**config.mk**
```make
export PLATFORM = ihp-sg13g2
export DESIGN_NAME = spi_cfg_sequencer
export DESIGN_NICKNAME = d
export VERILOG_FILES = /design/src/rtl/spi_cfg_pkg.sv /design/src/rtl/spi_cfg_regbank.sv /design/src/rtl/spi_cfg_sequencer.sv
export SDC_FILE = /design/constraint.sdc
export NUM_CORES = 1
export LEC_CHECK = 0
export BUFFER_PORTS_ARGS = -buffer_cell sg13g2_buf_2
export CORE_ASPECT_RATIO = 0.9
export CORE_MARGIN = 30
export CORE_UTILIZATION = 60
export CTS_CLUSTER_SIZE = 6
export DETAILED_ROUTE_END_ITERATION = 10
export GPL_ROUTABILITY_DRIVEN = 1
export MAX_ROUTING_LAYER = Metal4
export PLACE_DENSITY = 0.82
export SLEW_MARGIN = 5
export SYNTH_ARGS = -nofsm -noshare
export SYNTH_HDL_FRONTEND = slang
export SYNTH_SLANG_ARGS = --single-unit
```
**constraint.sdc**
```tcl
create_clock -name clk -period 2.6 [get_ports clk]
set_input_delay 0.52 -clock clk [delete_from_list [all_inputs] [get_ports clk]]
set_output_delay 0.52 -clock clk [all_outputs]
set_load 0.005 [all_outputs]
```
**src/rtl/spi_cfg_pkg.sv**
```systemverilog
// Shared types and constants for the SPI configuration sequencer.
package spi_cfg_pkg;

  typedef enum logic [1:0] {
    ST_IDLE = 2'd0,
    ST_REQ  = 2'd1,
    ST_WAIT = 2'd2,
    ST_DONE = 2'd3
  } state_t;

  localparam int unsigned DEF_N_BIT    = 96;
  localparam int unsigned DEF_N_FRAMES = 8;
  localparam int unsigned DEF_GAP      = 4;
  localparam int unsigned WCNT_W       = 16;
  localparam int unsigned PAR_W        = 1024;

  // Even parity over a zero-extended vector; callers cast narrower words up to PAR_W.
  function automatic logic even_parity(input logic [PAR_W-1:0] v);
    return ^v;
  endfunction

endpackage

```
**src/rtl/spi_cfg_regbank.sv**
```systemverilog
// Frame bank: N_FRAMES x N_BIT, synchronous write, asynchronous read, cleared by reset.
module spi_cfg_regbank
  import spi_cfg_pkg::*;
#(
  parameter int unsigned N_BIT    = DEF_N_BIT,
  parameter int unsigned N_FRAMES = DEF_N_FRAMES,
  parameter int unsigned AW       = $clog2(DEF_N_FRAMES)
) (
  input  logic             clk,
  input  logic             nrst,
  input  logic             we,
  input  logic [AW-1:0]    waddr,
  input  logic [N_BIT-1:0] wdata,
  input  logic [AW-1:0]    raddr,
  output logic [N_BIT-1:0] rdata
);

  logic [N_BIT-1:0] mem [N_FRAMES];

  always_ff @(posedge clk or negedge nrst) begin
    if (!nrst) begin
      for (int unsigned i = 0; i < N_FRAMES; i++) begin
        mem[i] <= '0;
      end
    end else if (we) begin
      mem[waddr] <= wdata;
    end
  end

  assign rdata = mem[raddr];

endmodule

```
**src/rtl/spi_cfg_sequencer.sv**
```systemverilog
// Replays configuration frames to the SPI write master at a fixed frame pace.
// Optional SPI_CFG_PARITY_EN: outgoing MSB replaced by even parity of the lower bits.
module spi_cfg_sequencer
  import spi_cfg_pkg::*;
#(
  parameter  int unsigned N_BIT    = DEF_N_BIT,
  parameter  int unsigned N_FRAMES = DEF_N_FRAMES,
  parameter  int unsigned GAP      = DEF_GAP,
  localparam int unsigned AW       = $clog2(N_FRAMES)
) (
  input  logic             clk,
  input  logic             nrst,
  input  logic             pll_locked,
  input  logic             cfg_we,
  input  logic [AW-1:0]    cfg_addr,
  input  logic [N_BIT-1:0] cfg_wdata,
  input  logic [AW:0]      n_frames,
  input  logic             start,
  output logic             busy,
  output logic             done,
  output logic             abort,
  output logic             cfg_err,
  output logic             wreq,
  output logic [N_BIT-1:0] wdata
);

  localparam logic [WCNT_W-1:0] WCNT_LOAD = WCNT_W'(N_BIT + 2 + GAP - 1);
  localparam logic [AW:0]       NF_MAX    = (AW+1)'(N_FRAMES);

  state_t           state_q, state_d;
  logic [AW-1:0]    idx_q, idx_d;
  logic [AW:0]      nfr_q, nfr_d;
  logic [WCNT_W-1:0] wcnt_q, wcnt_d;
  logic             busy_d, done_d, abort_d, cfg_err_d, wreq_d;
  logic [N_BIT-1:0] wdata_d, rd_word, frame_out;
  logic             n_ok, start_ok, addr_ok, bank_we, is_last;

  assign n_ok     = (n_frames != '0) && (n_frames <= NF_MAX);
  assign start_ok = (state_q == ST_IDLE) && start && pll_locked && n_ok;
  assign addr_ok  = ({1'b0, cfg_addr} < NF_MAX);
  assign bank_we  = cfg_we && (state_q == ST_IDLE) && addr_ok;
  assign is_last  = ({1'b0, idx_q} == (nfr_q - (AW+1)'(1)));

  // Read port follows the next index so wdata is registered on the edge entering REQ.
  spi_cfg_regbank #(
    .N_BIT   (N_BIT),
    .N_FRAMES(N_FRAMES),
    .AW      (AW)
  ) u_bank (
    .clk  (clk),
    .nrst (nrst),
    .we   (bank_we),
    .waddr(cfg_addr),
    .wdata(cfg_wdata),
    .raddr(idx_d),
    .rdata(rd_word)
  );

`ifdef SPI_CFG_PARITY_EN
  assign frame_out = {even_parity(PAR_W'(rd_word[N_BIT-2:0])), rd_word[N_BIT-2:0]};
`else
  assign frame_out = rd_word;
`endif

  always_ff @(posedge clk or negedge nrst) begin
    if (!nrst) begin
      state_q <= ST_IDLE;
      idx_q   <= '0;
      nfr_q   <= '0;
      wcnt_q  <= '0;
      busy    <= 1'b0;
      done    <= 1'b0;
      abort   <= 1'b0;
      cfg_err <= 1'b0;
      wreq    <= 1'b0;
      wdata   <= '0;
    end else begin
      state_q <= state_d;
      idx_q   <= idx_d;
      nfr_q   <= nfr_d;
      wcnt_q  <= wcnt_d;
      busy    <= busy_d;
      done    <= done_d;
      abort   <= abort_d;
      cfg_err <= cfg_err_d;
      wreq    <= wreq_d;
      wdata   <= wdata_d;
    end
  end

  always_comb begin
    state_d = state_q;
    unique case (state_q)
      ST_IDLE: if (start_ok) state_d = ST_REQ;
      ST_REQ:  state_d = ST_WAIT;
      ST_WAIT: if (wcnt_q == '0) state_d = is_last ? ST_DONE : ST_REQ;
      ST_DONE: state_d = ST_IDLE;
      default: state_d = ST_IDLE;
    endcase
    if (!pll_locked) state_d = ST_IDLE;
  end

  always_comb begin
    idx_d = idx_q;
    nfr_d = nfr_q;
    if (start_ok) begin
      idx_d = '0;
      nfr_d = n_frames;
    end else if ((state_q == ST_WAIT) && (wcnt_q == '0) && !is_last) begin
      idx_d = idx_q + AW'(1);
    end

    wcnt_d = wcnt_q;
    if (state_q == ST_REQ) begin
      wcnt_d = WCNT_LOAD;
    end else if ((state_q == ST_WAIT) && (wcnt_q != '0)) begin
      wcnt_d = wcnt_q - WCNT_W'(1);
    end

    wreq_d  = (state_d == ST_REQ);
    done_d  = (state_d == ST_DONE);
    busy_d  = (state_d != ST_IDLE);
    abort_d = (state_q != ST_IDLE) && !pll_locked;
    wdata_d = wreq_d ? frame_out : wdata;

    // Error sources take priority over the clear from a same-cycle accepted start.
    cfg_err_d = cfg_err;
    if (start_ok) cfg_err_d = 1'b0;
    if ((cfg_we && ((state_q != ST_IDLE) || !addr_ok)) ||
        ((state_q == ST_IDLE) && start && pll_locked && !n_ok))
      cfg_err_d = 1'b1;
  end

endmodule

```
**ihp-sg13g2_excerpts/config.mk**
```make
# Some lines of ihp-sg13g2/config.mk
# The design's config.mk overrides what is set with ?=.
export DONT_USE_CELLS += \
sg13g2_lgcp_1 \
sg13g2_sighold \
sg13g2_slgcp_1 \
sg13g2_dfrbp_2
export CORE_MARGIN ?= 17.5
export PLACE_DENSITY ?= 0.65
export MIN_ROUTING_LAYER    ?= Metal2
export MAX_ROUTING_LAYER    ?= Metal5
```
**ihp-sg13g2_excerpts/tech.lef**
```lef
# Some lines of ihp-sg13g2/lef/sg13g2_tech.lef
LAYER Metal1
  TYPE ROUTING ;
  DIRECTION HORIZONTAL ;
  PITCH 0.42 ;
  WIDTH 0.16 ;
END Metal1
LAYER Metal2
  TYPE ROUTING ;
  DIRECTION VERTICAL ;
  PITCH 0.48 ;
  WIDTH 0.20 ;
END Metal2
LAYER Metal3
  TYPE ROUTING ;
  DIRECTION HORIZONTAL ;
  PITCH 0.42 ;
  WIDTH 0.20 ;
END Metal3
LAYER Metal4
  TYPE ROUTING ;
  DIRECTION VERTICAL ;
  PITCH 0.48 ;
  WIDTH 0.20 ;
END Metal4
LAYER Metal5
  TYPE ROUTING ;
  DIRECTION HORIZONTAL ;
  PITCH 0.42 ;
  WIDTH 0.20 ;
END Metal5
# Some lines of ihp-sg13g2/lef/sg13g2_stdcell.lef
SITE CoreSite
  CLASS CORE ;
  SIZE 0.48 BY 3.78 ;
END CoreSite
```
**ihp-sg13g2_excerpts/setRC.tcl**
```tcl
# Some lines of ihp-sg13g2/setRC.tcl
# Resistance in kohm and capacitance in pF, per um of wire. Final timing uses extracted values instead.
set_layer_rc -layer Metal2 -resistance 2.53519E-03 -capacitance 1.69121E-04
set_layer_rc -layer Metal3 -resistance 1.54329E-03 -capacitance 1.82832E-04
set_layer_rc -layer Metal4 -resistance 6.31424E-04 -capacitance 1.66454E-04
set_layer_rc -layer Metal5 -resistance 6.84051E-04 -capacitance 8.57431E-05
set_wire_rc -signal -resistance 2.07259E-03 -capacitance 1.73072E-04
set_wire_rc -clock -resistance 2.48603E-03 -capacitance 1.44812E-04
```
**ihp-sg13g2_excerpts/cells.lib**
```liberty
/* Excerpt of the cell library that the flow read, with its values unchanged. Cells: for some kinds
   of gate, the type with the most instances after synthesis of the first run. It also covers part
   of the worst setup path after synthesis of the first run. Some of that path's arcs have their
   delay table, with only the index points near the path's slews and loads. Of an arc's conditions,
   only those that set its delay on the path are kept. The other tables are samples, cut to their
   first index points. Everything else is left out. */
/* ihp-sg13g2/lib/sg13g2_stdcell_typ_1p20V_25C.lib */
library (sg13g2_stdcell_typ_1p20V_25C) {
  delay_model : table_lookup;
  capacitive_load_unit (1,pf);
  leakage_power_unit : "1pW";
  time_unit : "1ns";
  voltage_unit : "1V";
  nom_temperature : 25;
  nom_voltage : 1.2;
  operating_conditions (sg13g2_stdcell_typ_1p20V_25C) {
    process : 1;
    temperature : 25;
    voltage : 1.2;
  }
  lu_table_template (TIMING_DELAY_7x7ds1) {
    variable_1 : input_net_transition;
    variable_2 : total_output_net_capacitance;
  }
  power_lut_template (passive_POWER_7x1ds1) {
    variable_1 : input_transition_time;
  }
  cell (sg13g2_a221oi_1) {
    area : 14.5152;
    pin (Y) {
      direction : "output";
      function : "!((A1*A2)+(B1*B2)+C1)";
      timing () {
        related_pin : "A2";
        timing_sense : negative_unate;
        timing_type : combinational;
        when : "(A1 * B1 * !B2 * !C1)";
        cell_rise (TIMING_DELAY_7x7ds1) {
          index_1 ("0.0186, 0.0966");
          index_2 ("0.001, 0.0234");
          values ( \
            "0.118621, 0.318279", \
            "0.148888, 0.349803" \
          );
        }
      }
    }
    pin (A1) {
      direction : "input";
      capacitance : 0.00296655;
    }
    pin (A2) {
      direction : "input";
      capacitance : 0.00300247;
    }
    pin (B1) {
      direction : "input";
      capacitance : 0.00292453;
    }
    pin (B2) {
      direction : "input";
      capacitance : 0.00302059;
    }
    pin (C1) {
      direction : "input";
      capacitance : 0.0028559;
    }
  }
  cell (sg13g2_and4_1) {
    area : 14.5152;
    pin (X) {
      direction : "output";
      function : "(A*B*C*D)";
      timing () {
        related_pin : "D";
        timing_sense : positive_unate;
        timing_type : combinational;
        cell_rise (TIMING_DELAY_7x7ds1) {
          index_1 ("0.0186, 0.0966, 0.174, 0.3294");
          index_2 ("0.001, 0.0234, 0.039");
          values ( \
            "0.139669, 0.222515, 0.268042", \
            "0.167619, 0.250848, 0.296248", \
            "0.188147, 0.272422, 0.317811", \
            "0.219707, 0.306693, 0.352879" \
          );
        }
      }
    }
    pin (A) {
      direction : "input";
      capacitance : 0.00236977;
    }
    pin (B) {
      direction : "input";
      capacitance : 0.00249579;
    }
    pin (C) {
      direction : "input";
      capacitance : 0.00249119;
    }
    pin (D) {
      direction : "input";
      capacitance : 0.00249915;
    }
  }
  cell (sg13g2_buf_8) {
    area : 23.5872;
    pin (X) {
      direction : "output";
      function : "A";
      timing () {
        related_pin : "A";
        timing_sense : positive_unate;
        timing_type : combinational;
        cell_rise (TIMING_DELAY_7x7ds1) {
          index_1 ("0.0966, 0.174");
          index_2 ("0.001, 0.1872");
          values ( \
            "0.0936785, 0.167695", \
            "0.118276, 0.194256" \
          );
        }
      }
    }
    pin (A) {
      direction : "input";
      capacitance : 0.00856578;
    }
  }
  cell (sg13g2_dfrbpq_1) {
    area : 48.9888;
    cell_leakage_power : 510.516;
    pin (Q) {
      direction : "output";
      function : "IQ";
    }
    pin (CLK) {
      direction : "input";
      capacitance : 0.00276968;
      internal_power () {
        rise_power (passive_POWER_7x1ds1) {
          index_1 ("0.0186, 0.0966");
          values ( \
            "0.0110468, 0.0106605" \
          );
        }
      }
    }
    pin (D) {
      direction : "input";
      capacitance : 0.00141962;
    }
    pin (RESET_B) {
      direction : "input";
      capacitance : 0.00508666;
    }
    ff (IQ,IQN) {
      clear : "RESET_B'";
      clocked_on : "CLK";
      next_state : "D";
    }
  }
  cell (sg13g2_inv_1) {
    area : 5.4432;
    cell_leakage_power : 63.0032;
    pin (Y) {
      direction : "output";
      function : "!(A)";
    }
    pin (A) {
      direction : "input";
      capacitance : 0.00286745;
    }
  }
  cell (sg13g2_mux2_1) {
    area : 18.144;
    cell_leakage_power : 246.339;
    pin (X) {
      direction : "output";
      function : "(!S*A0)+(S*A1)";
    }
    pin (A0) {
      direction : "input";
      capacitance : 0.00278055;
    }
    pin (A1) {
      direction : "input";
      capacitance : 0.00288461;
    }
    pin (S) {
      direction : "input";
      capacitance : 0.00505031;
    }
  }
  cell (sg13g2_nand2_1) {
    area : 7.2576;
    cell_leakage_power : 81.2456;
    pin (Y) {
      direction : "output";
      function : "!(A*B)";
    }
    pin (A) {
      direction : "input";
      capacitance : 0.00288593;
    }
    pin (B) {
      direction : "input";
      capacitance : 0.00297812;
    }
  }
  cell (sg13g2_nand4_1) {
    area : 10.8864;
    pin (Y) {
      direction : "output";
      function : "!(A*B*C*D)";
      timing () {
        related_pin : "D";
        timing_sense : negative_unate;
        timing_type : combinational;
        cell_fall (TIMING_DELAY_7x7ds1) {
          index_1 ("0.0186, 0.0966, 0.174");
          index_2 ("0.001, 0.0234");
          values ( \
            "0.0829563, 0.26089", \
            "0.108794, 0.289985", \
            "0.1265, 0.313436" \
          );
        }
      }
    }
    pin (A) {
      direction : "input";
      capacitance : 0.00287103;
    }
    pin (B) {
      direction : "input";
      capacitance : 0.00301034;
    }
    pin (C) {
      direction : "input";
      capacitance : 0.00302907;
    }
    pin (D) {
      direction : "input";
      capacitance : 0.00299934;
    }
  }
  cell (sg13g2_nor2_1) {
    area : 7.2576;
    cell_leakage_power : 82.9235;
    pin (Y) {
      direction : "output";
      function : "!(A+B)";
    }
    pin (A) {
      direction : "input";
      capacitance : 0.00304068;
    }
    pin (B) {
      direction : "input";
      capacitance : 0.00291906;
    }
  }
  cell (sg13g2_nor2b_2) {
    area : 12.7008;
    pin (Y) {
      direction : "output";
      function : "!(A+!B_N)";
      timing () {
        related_pin : "A";
        timing_sense : negative_unate;
        timing_type : combinational;
        cell_fall (TIMING_DELAY_7x7ds1) {
          index_1 ("0.0186, 0.0966, 0.174");
          index_2 ("0.001, 0.0468");
          values ( \
            "0.0200522, 0.0762119", \
            "0.0392955, 0.122412", \
            "0.0494213, 0.157155" \
          );
        }
      }
    }
    pin (A) {
      direction : "input";
      capacitance : 0.00567165;
    }
    pin (B_N) {
      direction : "input";
      capacitance : 0.00268047;
    }
  }
  cell (sg13g2_or4_1) {
    area : 14.5152;
    pin (X) {
      direction : "output";
      function : "(A+B+C+D)";
      timing () {
        related_pin : "B";
        timing_sense : positive_unate;
        timing_type : combinational;
        cell_fall (TIMING_DELAY_7x7ds1) {
          index_1 ("0.0186, 0.0966");
          index_2 ("0.001, 0.0234, 0.039");
          values ( \
            "0.181325, 0.268258, 0.309495", \
            "0.207851, 0.294941, 0.336359" \
          );
        }
      }
    }
    pin (A) {
      direction : "input";
      capacitance : 0.00258785;
    }
    pin (B) {
      direction : "input";
      capacitance : 0.00249715;
    }
    pin (C) {
      direction : "input";
      capacitance : 0.00246439;
    }
    pin (D) {
      direction : "input";
      capacitance : 0.00238229;
    }
  }
}
```
-- Word level (Yosys, flattened, before mapping)
Index checks and enable logic that the tools add are counted.
W data, S select, Z words.
- bits in registers: 894
- input port bits: 108
- output and inout port bits: 101
- $add $sub $neg: 3
- magnitude comparators: 4
- eq/ne operators: 6
- muxes and demuxes: 17
- bitwise logic cells: 2
- reductions and logical operators: 24
- operators by type and width (cell ; count):
    $bwmux W768 ; 1
    $bmux W96 S3 ; 1
    $demux W96 S3 ; 1
    $mux W96 ; 3
    $mux W16 ; 2
    $logic_not A16 Y1 ; 1
    $reduce_bool A16 Y1 ; 1
    $sub A16 B1 Y16 const B ; 1
    $logic_and A1 B1 Y1 ; 12
    $ge A4 B4 Y1 const B ; 2
    $mux W2 ; 4
    $not A3 Y4 ; 2
    $pmux W2 S4 ; 1
    $reduce_bool A2 Y1 ; 4
    $eq A2 B2 Y1 const B ; 3
    $mux W3 ; 2
    $eq A2 B1 Y1 const B ; 2
    $eq A3 B4 Y1 ; 1
    $le A4 B4 Y1 const B ; 1
    $lt A4 B1 Y1 const B ; 1
    $reduce_bool A4 Y1 ; 1
    $sub A4 B1 Y4 const B ; 1
    $add A3 B1 Y3 const B ; 1
    $logic_not A1 Y1 ; 3
    3 further kinds ; 4

-- Depth between registers and ports, before layout
Gate-level depths: netlist of the first run.
- depth after elaboration: 10
- depth in mapped cells: 16
- gate-level depth less buffers: 9

-- Cells and area by module
From an unflattened synthesis of the first run, not the netlist that was laid out.
- cells, all modules: 2455
- area total of the unflattened synthesis: 73739.0 um^2
- modules (own cells, without submodules) (module ; times used ; cells an instance ; area an instance (um^2)):
    spi_cfg_regbank ; 1 ; 2077 ; 64004.8
    spi_cfg_sequencer ; 1 ; 378 ; 9734.2

-- Least setup slack after synthesis of the first run
OpenSTA, ideal clock, no wires.
- kind: reg-to-reg
- start: register wcnt_q[8]
- end: register wdata[44]
- arrival time: 1.742 ns
- setup slack: 0.738 ns
- stages on the path, launching flop included: 15
- period minus slack after synthesis: 1.862 ns
- cells stage by stage: dfrbpq_1 or4_1 buf_4 nor4_2 buf_8 nand4_1 a21oi_2 xnor2_1 buf_8 nor2b_2 buf_8 buf_16 buf_8 a221oi_1 and4_1
- cells in the longest elaborated chain, start to end: 9
- elaborated cells between the ends (all ways): 13
- classes of those cells: eq/ne: 1; mux: 8; bitwise: 1; reduce/logical: 3
- RTL lines (item ; line ; text):
    from (decl) ; spi_cfg_sequencer.sv:33 ; logic [WCNT_W-1:0] wcnt_q, wcnt_d;
    from (signal assigned) ; spi_cfg_sequencer.sv:81 ; wcnt_q <= wcnt_d;
    $logic_not A16 Y1 * ; spi_cfg_sequencer.sv:96, spi_cfg_sequencer.sv:109 ;
    $logic_and A1 B1 Y1 (2 in a row) ; spi_cfg_sequencer.sv:109 ; end else if ((state_q == ST_WAIT) && (wcnt_q == '0) && !is_last) begin
    $mux W3 ; spi_cfg_sequencer.sv:109 ;
    $mux W3 ; spi_cfg_sequencer.sv:106 ; if (start_ok) begin
    $not A3 Y4 (implied by the code) ; spi_cfg_regbank.sv:30 ; assign rdata = mem[raddr];
    $bmux W96 S3 ; spi_cfg_regbank.sv:30 ;
    $mux W96 (implied by the code) (2 in a row) ; spi_cfg_regbank.sv:30 ;
    to (signal assigned) ; spi_cfg_sequencer.sv:87 ; wdata <= wdata_d;
    to (decl) ; spi_cfg_sequencer.sv:24 ; output logic [N_BIT-1:0] wdata
Mark *: on every way between the ends. The rest lies on a longest branch, timed or not. The select of a mux whose other input is x is not followed.
A chain may end at the register's enable or synchronous reset.

-- Worst setup path after layout of the first run
- start: register wcnt_q[8]
- end: register wdata[38]
The elaborated chain is that of the path after synthesis.

-- Use of the excerpt's cells after synthesis of the first run
- cells by type (library cell ; count ; area (um^2)):
    dfrbpq_1 ; 894 ; 43796.0
    mux2_1 ; 871 ; 15803.4
    nor2_1 ; 304 ; 2206.3
    nand2_1 ; 204 ; 1480.6
    inv_1 ; 203 ; 1105.0
    a221oi_1 ; 98 ; 1422.5
    and4_1 ; 95 ; 1378.9
    buf_8 ; 26 ; 613.3
    nand4_1 ; 6 ; 65.3
    or4_1 ; 2 ; 29.0
    nor2b_2 ; 2 ; 25.4
    other types (23) ; 699 ; 6412.0
    total ; 3404 ; 74337.7

-- Worst setup path after synthesis of the first run, arc by arc
OpenSTA, ideal clock, no wires.
- kind: reg-to-reg
- launch clock arrival: 0.0000 ns
- arc by arc (library cell ; pins ; transitions ; input transition (ns) ; fanout ; output load (pF) ; cell delay (ns)):
    dfrbpq_1 ; CLK to Q ; rise to fall ; 0.0000 ; 3 ; 0.0109 ; 0.1695
    or4_1 ; B to X ; fall to fall ; 0.0429 ; 1 ; 0.0036 ; 0.1995
    buf_4 ; A to X ; fall to fall ; 0.0438 ; 3 ; 0.0118 ; 0.0821
    nor4_2 ; B to Y ; fall to rise ; 0.0251 ; 1 ; 0.0087 ; 0.1548
    buf_8 ; A to X ; rise to rise ; 0.1362 ; 8 ; 0.0250 ; 0.1159
    nand4_1 ; D to Y ; rise to fall ; 0.0314 ; 1 ; 0.0055 ; 0.1230
    a21oi_2 ; B1 to Y ; fall to rise ; 0.1060 ; 2 ; 0.0102 ; 0.0978
    xnor2_1 ; B to Y ; rise to rise ; 0.0807 ; 1 ; 0.0087 ; 0.1176
    buf_8 ; A to X ; rise to rise ; 0.1104 ; 7 ; 0.0278 ; 0.1088
    nor2b_2 ; A to Y ; rise to fall ; 0.0314 ; 1 ; 0.0084 ; 0.0330
    buf_8 ; A to X ; fall to fall ; 0.0311 ; 5 ; 0.0309 ; 0.0796
    buf_16 ; A to X ; fall to fall ; 0.0275 ; 10 ; 0.0569 ; 0.0773
    buf_8 ; A to X ; fall to fall ; 0.0268 ; 10 ; 0.0295 ; 0.0770
    a221oi_1 ; A2 to Y ; fall to rise ; 0.0269 ; 1 ; 0.0026 ; 0.1357
    and4_1 ; D to X ; rise to rise ; 0.1018 ; 1 ; 0.0014 ; 0.1705
- arrival time: 1.7421 ns
- data required time: 2.4801 ns
- setup slack: 0.7380 ns

==> results.toml, run 1 <==
[global_routing]
grt_max_degree = 17
gr-total-overflow = 0
grt_antenna_before_repair = 0
grtUsageTotal = 0.156
grt_pass1_vias = 29100
grt_first_pass_wirelength_um = 226000

[logic_synthesis]
yosys-top-cells-area = "dfrbpq_1, mux2_1, nor2_1"
netlist_area_um2 = 74300
synth_top_area_cell = "dfrbpq_1"
ys_ff_latch = 894
synthDominantCellAreaShare = 0.589
ys_seq_area_frac = 0.589
syn_inst = 3404
syn_area_per_cell_um2 = 21.8
syn_nets = 3512
yosys_warnings = 1
ys_types = 34
ys.flop_type = "dfrbpq_1"

[place]
placed_area_um2 = 77400
post-dp-hpwl_um = 107000
gp_congestion = 0.615
io_buffers = 208

[sta]
rsz0062_at_grt = "no"
slew_headroom = 0.731
setup_viol = 0
max_freq_mhz = 416
fin_tns_setup_ps = 0
finalHoldViolations = 0
layout_min_cycle_time_ps = 2400
period_share = 0.924
drv_fanout = 1
finalMaxSlewViolations = 0
skew_ps = 27.9
worstMarginPinSlew_ps = 674

[cts]
cts_tree = "done"
hold_buffers = 0
cts_buffers = 198
cts_root_buf = "buf_16"
cts_buffer_depth = 4
htree_levels = 5
cts_setup_buffers = 0
clk_transition_reported_paths_ps = 20
numClockSinks = 894
clkLatencyLatePin_ps = 420
cts_resized = 0

[finish]
drive_gt1_frac = 0.135
final_area_um2 = 86800
area_growth_pct = 16.8
fill_cells = 4756
antenna_cells = 0
final_nets = 4109

[floorplanning]
row_count = 88
die_h_um = 394
core-area_um2 = 123000
io_pins = 209
taps = 0
initial_core_util = 0.603
dieArea_um2 = 170000
die_w_um = 431

[drt]
drc = 0
wirelength_um = 150000
dr.pass1.iters = 5
drtAntennaViolNets = 0
vias = 27600
drt_iter0_markers = 1665
via_per_inst = 6.88
wl_per_cell_um = 37.5

[critical_path]
rr_endpoint = "wdata[38]$_DFFE_PN0P_"
crit_type = "reg2reg"
rr_startpoint = "wcnt_q[8]$_DFFE_PN0P_"
cp-start-kind = "register"
path_max_fanout = 8
r2r_cells = 12
cp.arrival_ps = 2690
endpoint_kind = "register"
cp.required_ps = 2890
rrSetupSlack_ps = 200

[hold_path]
worstHoldStart = "n_frames[2]"
hold_depth = 3
hold_path_class = "in2reg"
min_to = "nfr_q[2]$_DFFE_PN0P_"

[status]
violations = "max-fanout violations"
outcome = "finished with violations"

[pwr]
powerDensity_nw_per_um2 = 526
p_leak_nw = 3110
total_power_mw = 45.7
irDropWorstVdd_v = 0.00654

[job]
maxCapViolCount = 0
==> worst max path at each step <==
stage / startpoint / endpoint / depth (start not counted)
3_5_place_dp: wcnt_q[8]$_DFFE_PN0P_ / wdata[22]$_DFFE_PN0P_ / 12
3_3_place_gp: n_frames[2] / wdata[64]$_DFFE_PN0P_ / 11
2_1_floorplan: wcnt_q[8]$_DFFE_PN0P_ / wdata[44]$_DFFE_PN0P_ / 14
4_1_cts: wcnt_q[8]$_DFFE_PN0P_ / wdata[22]$_DFFE_PN0P_ / 12
6_report: wcnt_q[8]$_DFFE_PN0P_ / wdata[38]$_DFFE_PN0P_ / 12
5_1_grt: wcnt_q[8]$_DFFE_PN0P_ / wdata[38]$_DFFE_PN0P_ / 12
==> per-layer routing <==
layer / track usage / wire length (um) / share of wire / vias to the layer above
Metal2: 0.280 / 79100 / 0.53 / 13400
Metal4: 0.00153 / 4440 / 0.030 / 0
Metal5: - / 0 / 0 / -
Metal3: 0.180 / 66700 / 0.44 / 688
Metal1: - / - / - / 13500
==> report_power, final <==
group	switching, mW	internal [mW]
combinational	1.75	2.67
clock	4.81	11.7
sequential	1.44	23.3
==> stage by stage <==
stage / hold slack, ps / setup slack (ps) / instances / util
finish: 287 / 197 / 4010 / 0.705
global route: 201 / 43.8 / 4010 / 0.705
CTS: 214 / 200 / 4010 / 0.705
detailed placement: 279 / 218 / 3801 / 0.628
global placement: 270 / 277 / 3801 / 0.628
floorplan: 259 / 738 / 3404 / -
==> flip-flops by register name, indices dropped and copies added, names as in the netlist <==
| signal | cells |
|---|---|
| u_bank.mem | 768 |
| wdata | 96 |
| wcnt_q | 16 |
| nfr_q | 4 |
| idx_q | 3 |
| state_q | 2 |
| abort | 1 |
| busy | 1 |
| cfg_err | 1 |
| done | 1 |
| wreq | 1 |
==> layout by cell type (no fill, tap or decap), drive strengths merged, types with 9 or more instances in the layout <==
| master | n |
|---|---|
| and4 | 95 |
| buf | 942 |
| a21oi | 12 |
| inv | 204 |
| nor2 | 304 |
| o21ai | 107 |
| a221oi | 98 |
| nor2b | 16 |
| or2 | 99 |
| mux2 | 871 |
| nand3 | 102 |
| dfrbpq | 894 |
| nand2b | 9 |
| nand2 | 204 |
| xnor2 | 9 |
==> critical path, stage by stage (launching register included) <==
cell      delay, ps
dfrbpq_1        200
or4_1           250
nor4_2          240
buf_1           180
nand3_1         130
a21oi_1         180
o21ai_1          90
a221oi_1        250
buf_2           180
buf_8           110
buf_1           230
nand3_1         140
and4_1          110
==> synthesized netlist by cell type, drive strengths merged, types with 9 or more instances <==
cell type and instances:
nor2 304, mux2 871, dfrbpq 894, o21ai 107
buf 336, xnor2 9, a21oi 12, nand2 204
inv 204, nor2b 16, and4 95, nand2b 9
nand3 102, or2 99, a221oi 98
==> area by class of cell <==
class / instances / area, um^2 / area share
Clock buffer: 209 / 9480 / 0.109
Inverter: 204 / 1120 / 0.0128
Sequential cell: 894 / 43800 / 0.504
Multi-Input combinational cell: 1970 / 26100 / 0.300
Timing Repair Buffer: 733 / 6370 / 0.0733
==> cell families after synthesis <==
group                  count (synthesis)  share of synthesized area
flip-flops                           894                      0.589
multiplexers                         871                      0.213
AND/OR/NAND/NOR                      862                      0.101
buffers and inverters                540                     0.0599
AO/OA/AOI/OAI                        224                     0.0349
XOR/XNOR                              13                    0.00254
Note: power is estimated with default switching activity, not from simulation.
==> run 2, diff against run 1 <==
CORE_UTILIZATION = 45   (was 60)
PLACE_DENSITY = 0.64   (was 0.82)
==> results.toml, run 2 (synthesized netlist as in run 1, its figures left out) <==
[status]
outcome = "finished with violations"
violations = "max-fanout violations"

[finish]
final_cell_mix = "dfrbpq_1, mux2_1, buf_1, nor2_1, buf_2"
drive_gt1_frac = 0.140
area_growth_pct = 17.0
layout_commonest_cell = "dfrbpq_1"
final_nets = 4113
largest-register = "u_bank.mem"
largest_reg_flops = 768
top_regs = "u_bank.mem x768, wdata x96, wcnt_q x16"

[drt]
drc = 0
vias = 26400
wirelength_um = 153000
drt_iter0_markers = 1106
dr.pass1.iters = 4
dr_wl_metal4_um = 1360
metal3_length_um = 73100
drtAntennaViolNets = 0
via_per_inst = 6.57
wl_metal2_um = 79000
wl_per_cell_um = 38.2

[global_routing]
grt_max_degree = 17
grt_pass1_vias = 29400
grt_antenna_before_repair = 1
grt_first_pass_wirelength_um = 227000
gr-total-overflow = 0
grtUsageTotal = 0.124

[pwr]
p_comb_frac = 0.096
p_leak_nw = 5510
netSwitchingPower_mw = 7.90
p_clk_frac = 0.363
sequentialPowerShare = 0.542
total_power_mw = 45.6
irDropWorstVdd_v = 0.00754
internal_power_mw = 37.7
switching_share = 0.173
powerDensity_nw_per_um2 = 524

[sta]
finalHoldViolations = 0
finalMaxSlewViolations = 0
skew_ps = 9.55
slew_headroom = 0.686
drv_fanout = 2
worstMarginPinSlew_ps = 787
period_share = 0.914
setup_viol = 0
max_freq_mhz = 421
fin_tns_setup_ps = 0
layout_min_cycle_time_ps = 2380
whs_ps = 283
rsz0062_at_grt = "no"

[cts]
numClockSinks = 894
clk_transition_reported_paths_ps = 20
cts_buffer_depth = 4
htree_levels = 5
cts_buffers = 198
cts_tree = "done"
hold_buffers = 0
cts_setup_buffers = 0
cts_root_buf = "buf_16"
clkLatencyLatePin_ps = 410
cts_resized = 0

[hold_path]
hold_path_class = "in2reg"

[critical_path]
cp-start-kind = "register"
path_max_fanout = 8
crit_type = "reg2reg"
cp.required_ps = 2890
endpoint_kind = "register"
cp.arrival_ps = 2660

[floorplanning]
io_pins = 209
row_count = 101
initial_core_util = 0.455
core-area_um2 = 163000
die_w_um = 488
taps = 0
dieArea_um2 = 218000
die_h_um = 446

[place]
post-dp-hpwl_um = 114000
gp_congestion = 0.611
io_buffers = 208

[job]
maxCapViolCount = 0
[run 2: cell types whose count changed in the layout (fill, tap and decap cells not counted), sizes merged]
cell / delta
buf: +4
antennanp: +2
[run 2: layout make-up]
class                           instances  area (um^2)
Inverter                              204         1120
Antenna cell                            2         10.9
Fill cell                            8404        76500
Clock buffer                          209         9480
Multi-Input combinational cell       1970        26100
Sequential cell                       894        43800
Timing Repair Buffer                  737         6520
[run 2: final timing paths]
path | from | endpoint | slack (ps) | depth (start not counted)
max in group asynchronous | nrst | u_bank.mem[758]$_DFFE_PN0P_ | 1260 | 5
min in group asynchronous | nrst | u_bank.mem[311]$_DFFE_PN0P_ | 630 | 2
setup reg to reg | wcnt_q[8]$_DFFE_PN0P_ | wdata[34]$_DFFE_PN0P_ | 220 | 12
setup / recovery | wcnt_q[8]$_DFFE_PN0P_ | wdata[34]$_DFFE_PN0P_ | 220 | 12
hold / removal | pll_locked | abort$_DFF_PN0_ | 280 | 2
hold reg to reg | wcnt_q[15]$_DFFE_PN0P_ | wcnt_q[15]$_DFFE_PN0P_ | 290 | 2
[run 2: power groups by stage]
stage	clock network (mW)	logic, mW	registers, mW
4_1_cts	16.6	4.41	24.7
3_5_place_dp	0	4.39	24.8
6_report	16.5	4.36	24.7
5_1_grt	17.1	4.82	25.0
2_1_floorplan	0	3.05	24.3
3_3_place_gp	0	4.29	24.8
[run 2: layer usage]
metal | GRT usage | share of wire
Metal2 | 0.207 | 0.51
Metal3 | 0.156 | 0.48
Metal4 | 0.000916 | 0.0088
Metal5 | - | 0
[run 2: critical path: stages (launching register included)]
cell	delay, ps
dfrbpq_1	190
or4_1	250
nor4_2	180
buf_1	170
nand2_1	120
a21o_1	190
nor3_2	120
nor2b_2	180
buf_8	130
buf_4	130
buf_1	220
a221oi_1	210
and4_1	160
[run 2: through the flow]
step	worst slack [ps]	util	instances	instance area, um^2
final	224	0.532	4016	87000
after CTS	264	0.532	4014	87000
after detailed placement	161	0.474	3805	77500
after floorplan	738	-	3404	74300
after global routing	63.5	0.532	4015	87000
after global placement	148	0.474	3805	77500
==> run 3, diff against run 2 <==
ABC_AREA = 1   (was default)
PLACE_DENSITY = 0.63   (was 0.64)
==> results.toml, run 3 <==
[status]
outcome = "finished with violations"
violations = "max-fanout violations"

[sta]
whs_ps = 245
max_freq_mhz = 427
slew_headroom = 0.772
period_share = 0.901
finalHoldViolations = 0
setup_viol = 0
setup_ws_ps = 258
skew_ps = 9.16
worstMarginPinSlew_ps = 571
fin_tns_setup_ps = 0
layout_min_cycle_time_ps = 2340
rsz0062_at_grt = "no"
drv_fanout = 1
finalMaxSlewViolations = 0

[drt]
drtAntennaViolNets = 0
metal3_length_um = 82700
vias = 36800
drt_iter0_markers = 1594
via_per_inst = 6.02
dr.pass1.iters = 5
wirelength_um = 176000
dr_wl_metal4_um = 3560
wl_metal2_um = 89800
drc = 0
wl_per_cell_um = 28.8

[finish]
largest_reg_flops = 768
final_cell_mix = "nand2_1, dfrbpq_1, o21ai_1, buf_1, inv_1"
largest-register = "u_bank.mem"
top_regs = "u_bank.mem x768, wdata x96, wcnt_q x16"
fill_cells = 10300
drive_gt1_frac = 0.165
instances_no_fill = 6119
layout_commonest_cell = "nand2_1"
area_growth_pct = 14.6
final_area_um2 = 95400
antenna_cells = 0
fin_util = 0.521
final_nets = 6218

[global_routing]
grtUsageTotal = 0.128
grt_max_degree = 17
grt_pass1_vias = 38500
grt_first_pass_wirelength_um = 270000
grt_antenna_before_repair = 0
gr-total-overflow = 0

[pwr]
total_power_mw = 44.8
netSwitchingPower_mw = 8.30
switching_share = 0.185
irDropWorstVdd_v = 0.0126
sequentialPowerShare = 0.531
p_clk_frac = 0.370
p_leak_nw = 6150
p_comb_frac = 0.099
internal_power_mw = 36.5
powerDensity_nw_per_um2 = 470

[logic_synthesis]
yosys-top-cells-area = "dfrbpq_1, nand2_1, o21ai_1"
ys_types = 30
yosys_warnings = 1
synthDominantCellAreaShare = 0.526
yosysMostFrequentCell = "nand2_1"
ys_seq_area_frac = 0.526
syn_area_per_cell_um2 = 15.8
synth_commonest_cells = "nand2_1, dfrbpq_1, o21ai_1"
syn_nets = 5385
ys_ff_latch = 894
netlist_area_um2 = 83300
synth_top_area_cell = "dfrbpq_1"
syn_inst = 5277
ys.flop_type = "dfrbpq_1"

[place]
post-dp-hpwl_um = 131000
place_ws_ps = -55.1
dp.cells = 5910
gp_congestion = 0.610
io_buffers = 208
placed_area_um2 = 85900

[cts]
cts_buffers = 198
cts_tree = "done"
cts_root_buf = "buf_16"
cts_buffer_depth = 4
numClockSinks = 894
clkLatencyLatePin_ps = 410
cts_setup_buffers = 0
cts_resized = 0
clk_transition_reported_paths_ps = 20
hold_buffers = 0
htree_levels = 5

[floorplanning]
die_h_um = 468
taps = 0
initial_core_util = 0.454
core-area_um2 = 183000
io_pins = 209
die_w_um = 513
dieArea_um2 = 240000
row_count = 107

[critical_path]
crit_type = "reg2reg"
path_max_fanout = 8
cp-start-kind = "register"
endpoint_kind = "register"
cp.required_ps = 2900
cp.arrival_ps = 2640

[job]
maxCapViolCount = 0

[hold_path]
hold_path_class = "in2reg"
run 3: final timing paths:
kind / from / endpoint / slack (ps) / depth (start not counted)
worst max-delay path: state_q[0]$_DFF_PN0_ / wdata[11]$_DFFE_PN0P_ / 260 / 16
worst min-delay path: pll_locked / abort$_DFF_PN0_ / 240 / 2
worst max register to register: state_q[0]$_DFF_PN0_ / wdata[11]$_DFFE_PN0P_ / 260 / 16
worst min register to register: u_bank.mem[425]$_DFFE_PN0P_ / u_bank.mem[425]$_DFFE_PN0P_ / 280 / 2
max in group asynchronous: nrst / u_bank.mem[631]$_DFFE_PN0P_ / 1320 / 5
min in group asynchronous: nrst / u_bank.mem[67]$_DFFE_PN0P_ / 650 / 2
run 3: power groups by stage:
stage	Combinational, mW	Sequential [mW]	Clock [mW]
2_1_floorplan	3.02	23.6	0
3_3_place_gp	4.31	23.9	0
3_5_place_dp	4.43	23.9	0
4_1_cts	4.46	23.8	16.6
5_1_grt	5.04	24.1	17.2
6_report	4.43	23.8	16.6
run 3: final cells by class:
cell class | instances | area (um^2) | area share
Multi-Input combinational cell | 3491 | 30800 | 0.323
Clock buffer | 209 | 9480 | 0.0994
Inverter | 515 | 2810 | 0.0295
Timing Repair Buffer | 1010 | 8480 | 0.0889
Sequential cell | 894 | 43800 | 0.459
run 3: routing by layer:
layer / track usage / part of all wire
Metal2: 0.214 / 0.51
Metal3: 0.160 / 0.47
Metal4: 0.00102 / 0.020
Metal5: - / 0
run 3: worst max-delay path, stage by stage, from the launching register on:
cell	delay [ps]
dfrbpq_1	210
nor2_2	120
nand3_1	140
a21oi_2	100
o21ai_1	280
nand3_1	230
buf_1	140
buf_2	190
buf_1	230
buf_2	190
nand2_1	80
nand2_1	60
nand2_1	50
nor2b_1	90
nor2b_2	50
nand2_2	30
nand2_2	40
run 3: kinds of logic after synthesis:
family / Yosys count / share of synthesized area
flops: 894 / 0.526
simple gates: 2498 / 0.262
buf+inv: 892 / 0.104
mux: 1 / 0.000218
compound gates: 991 / 0.108
xor+xnor: 1 / 0.000174
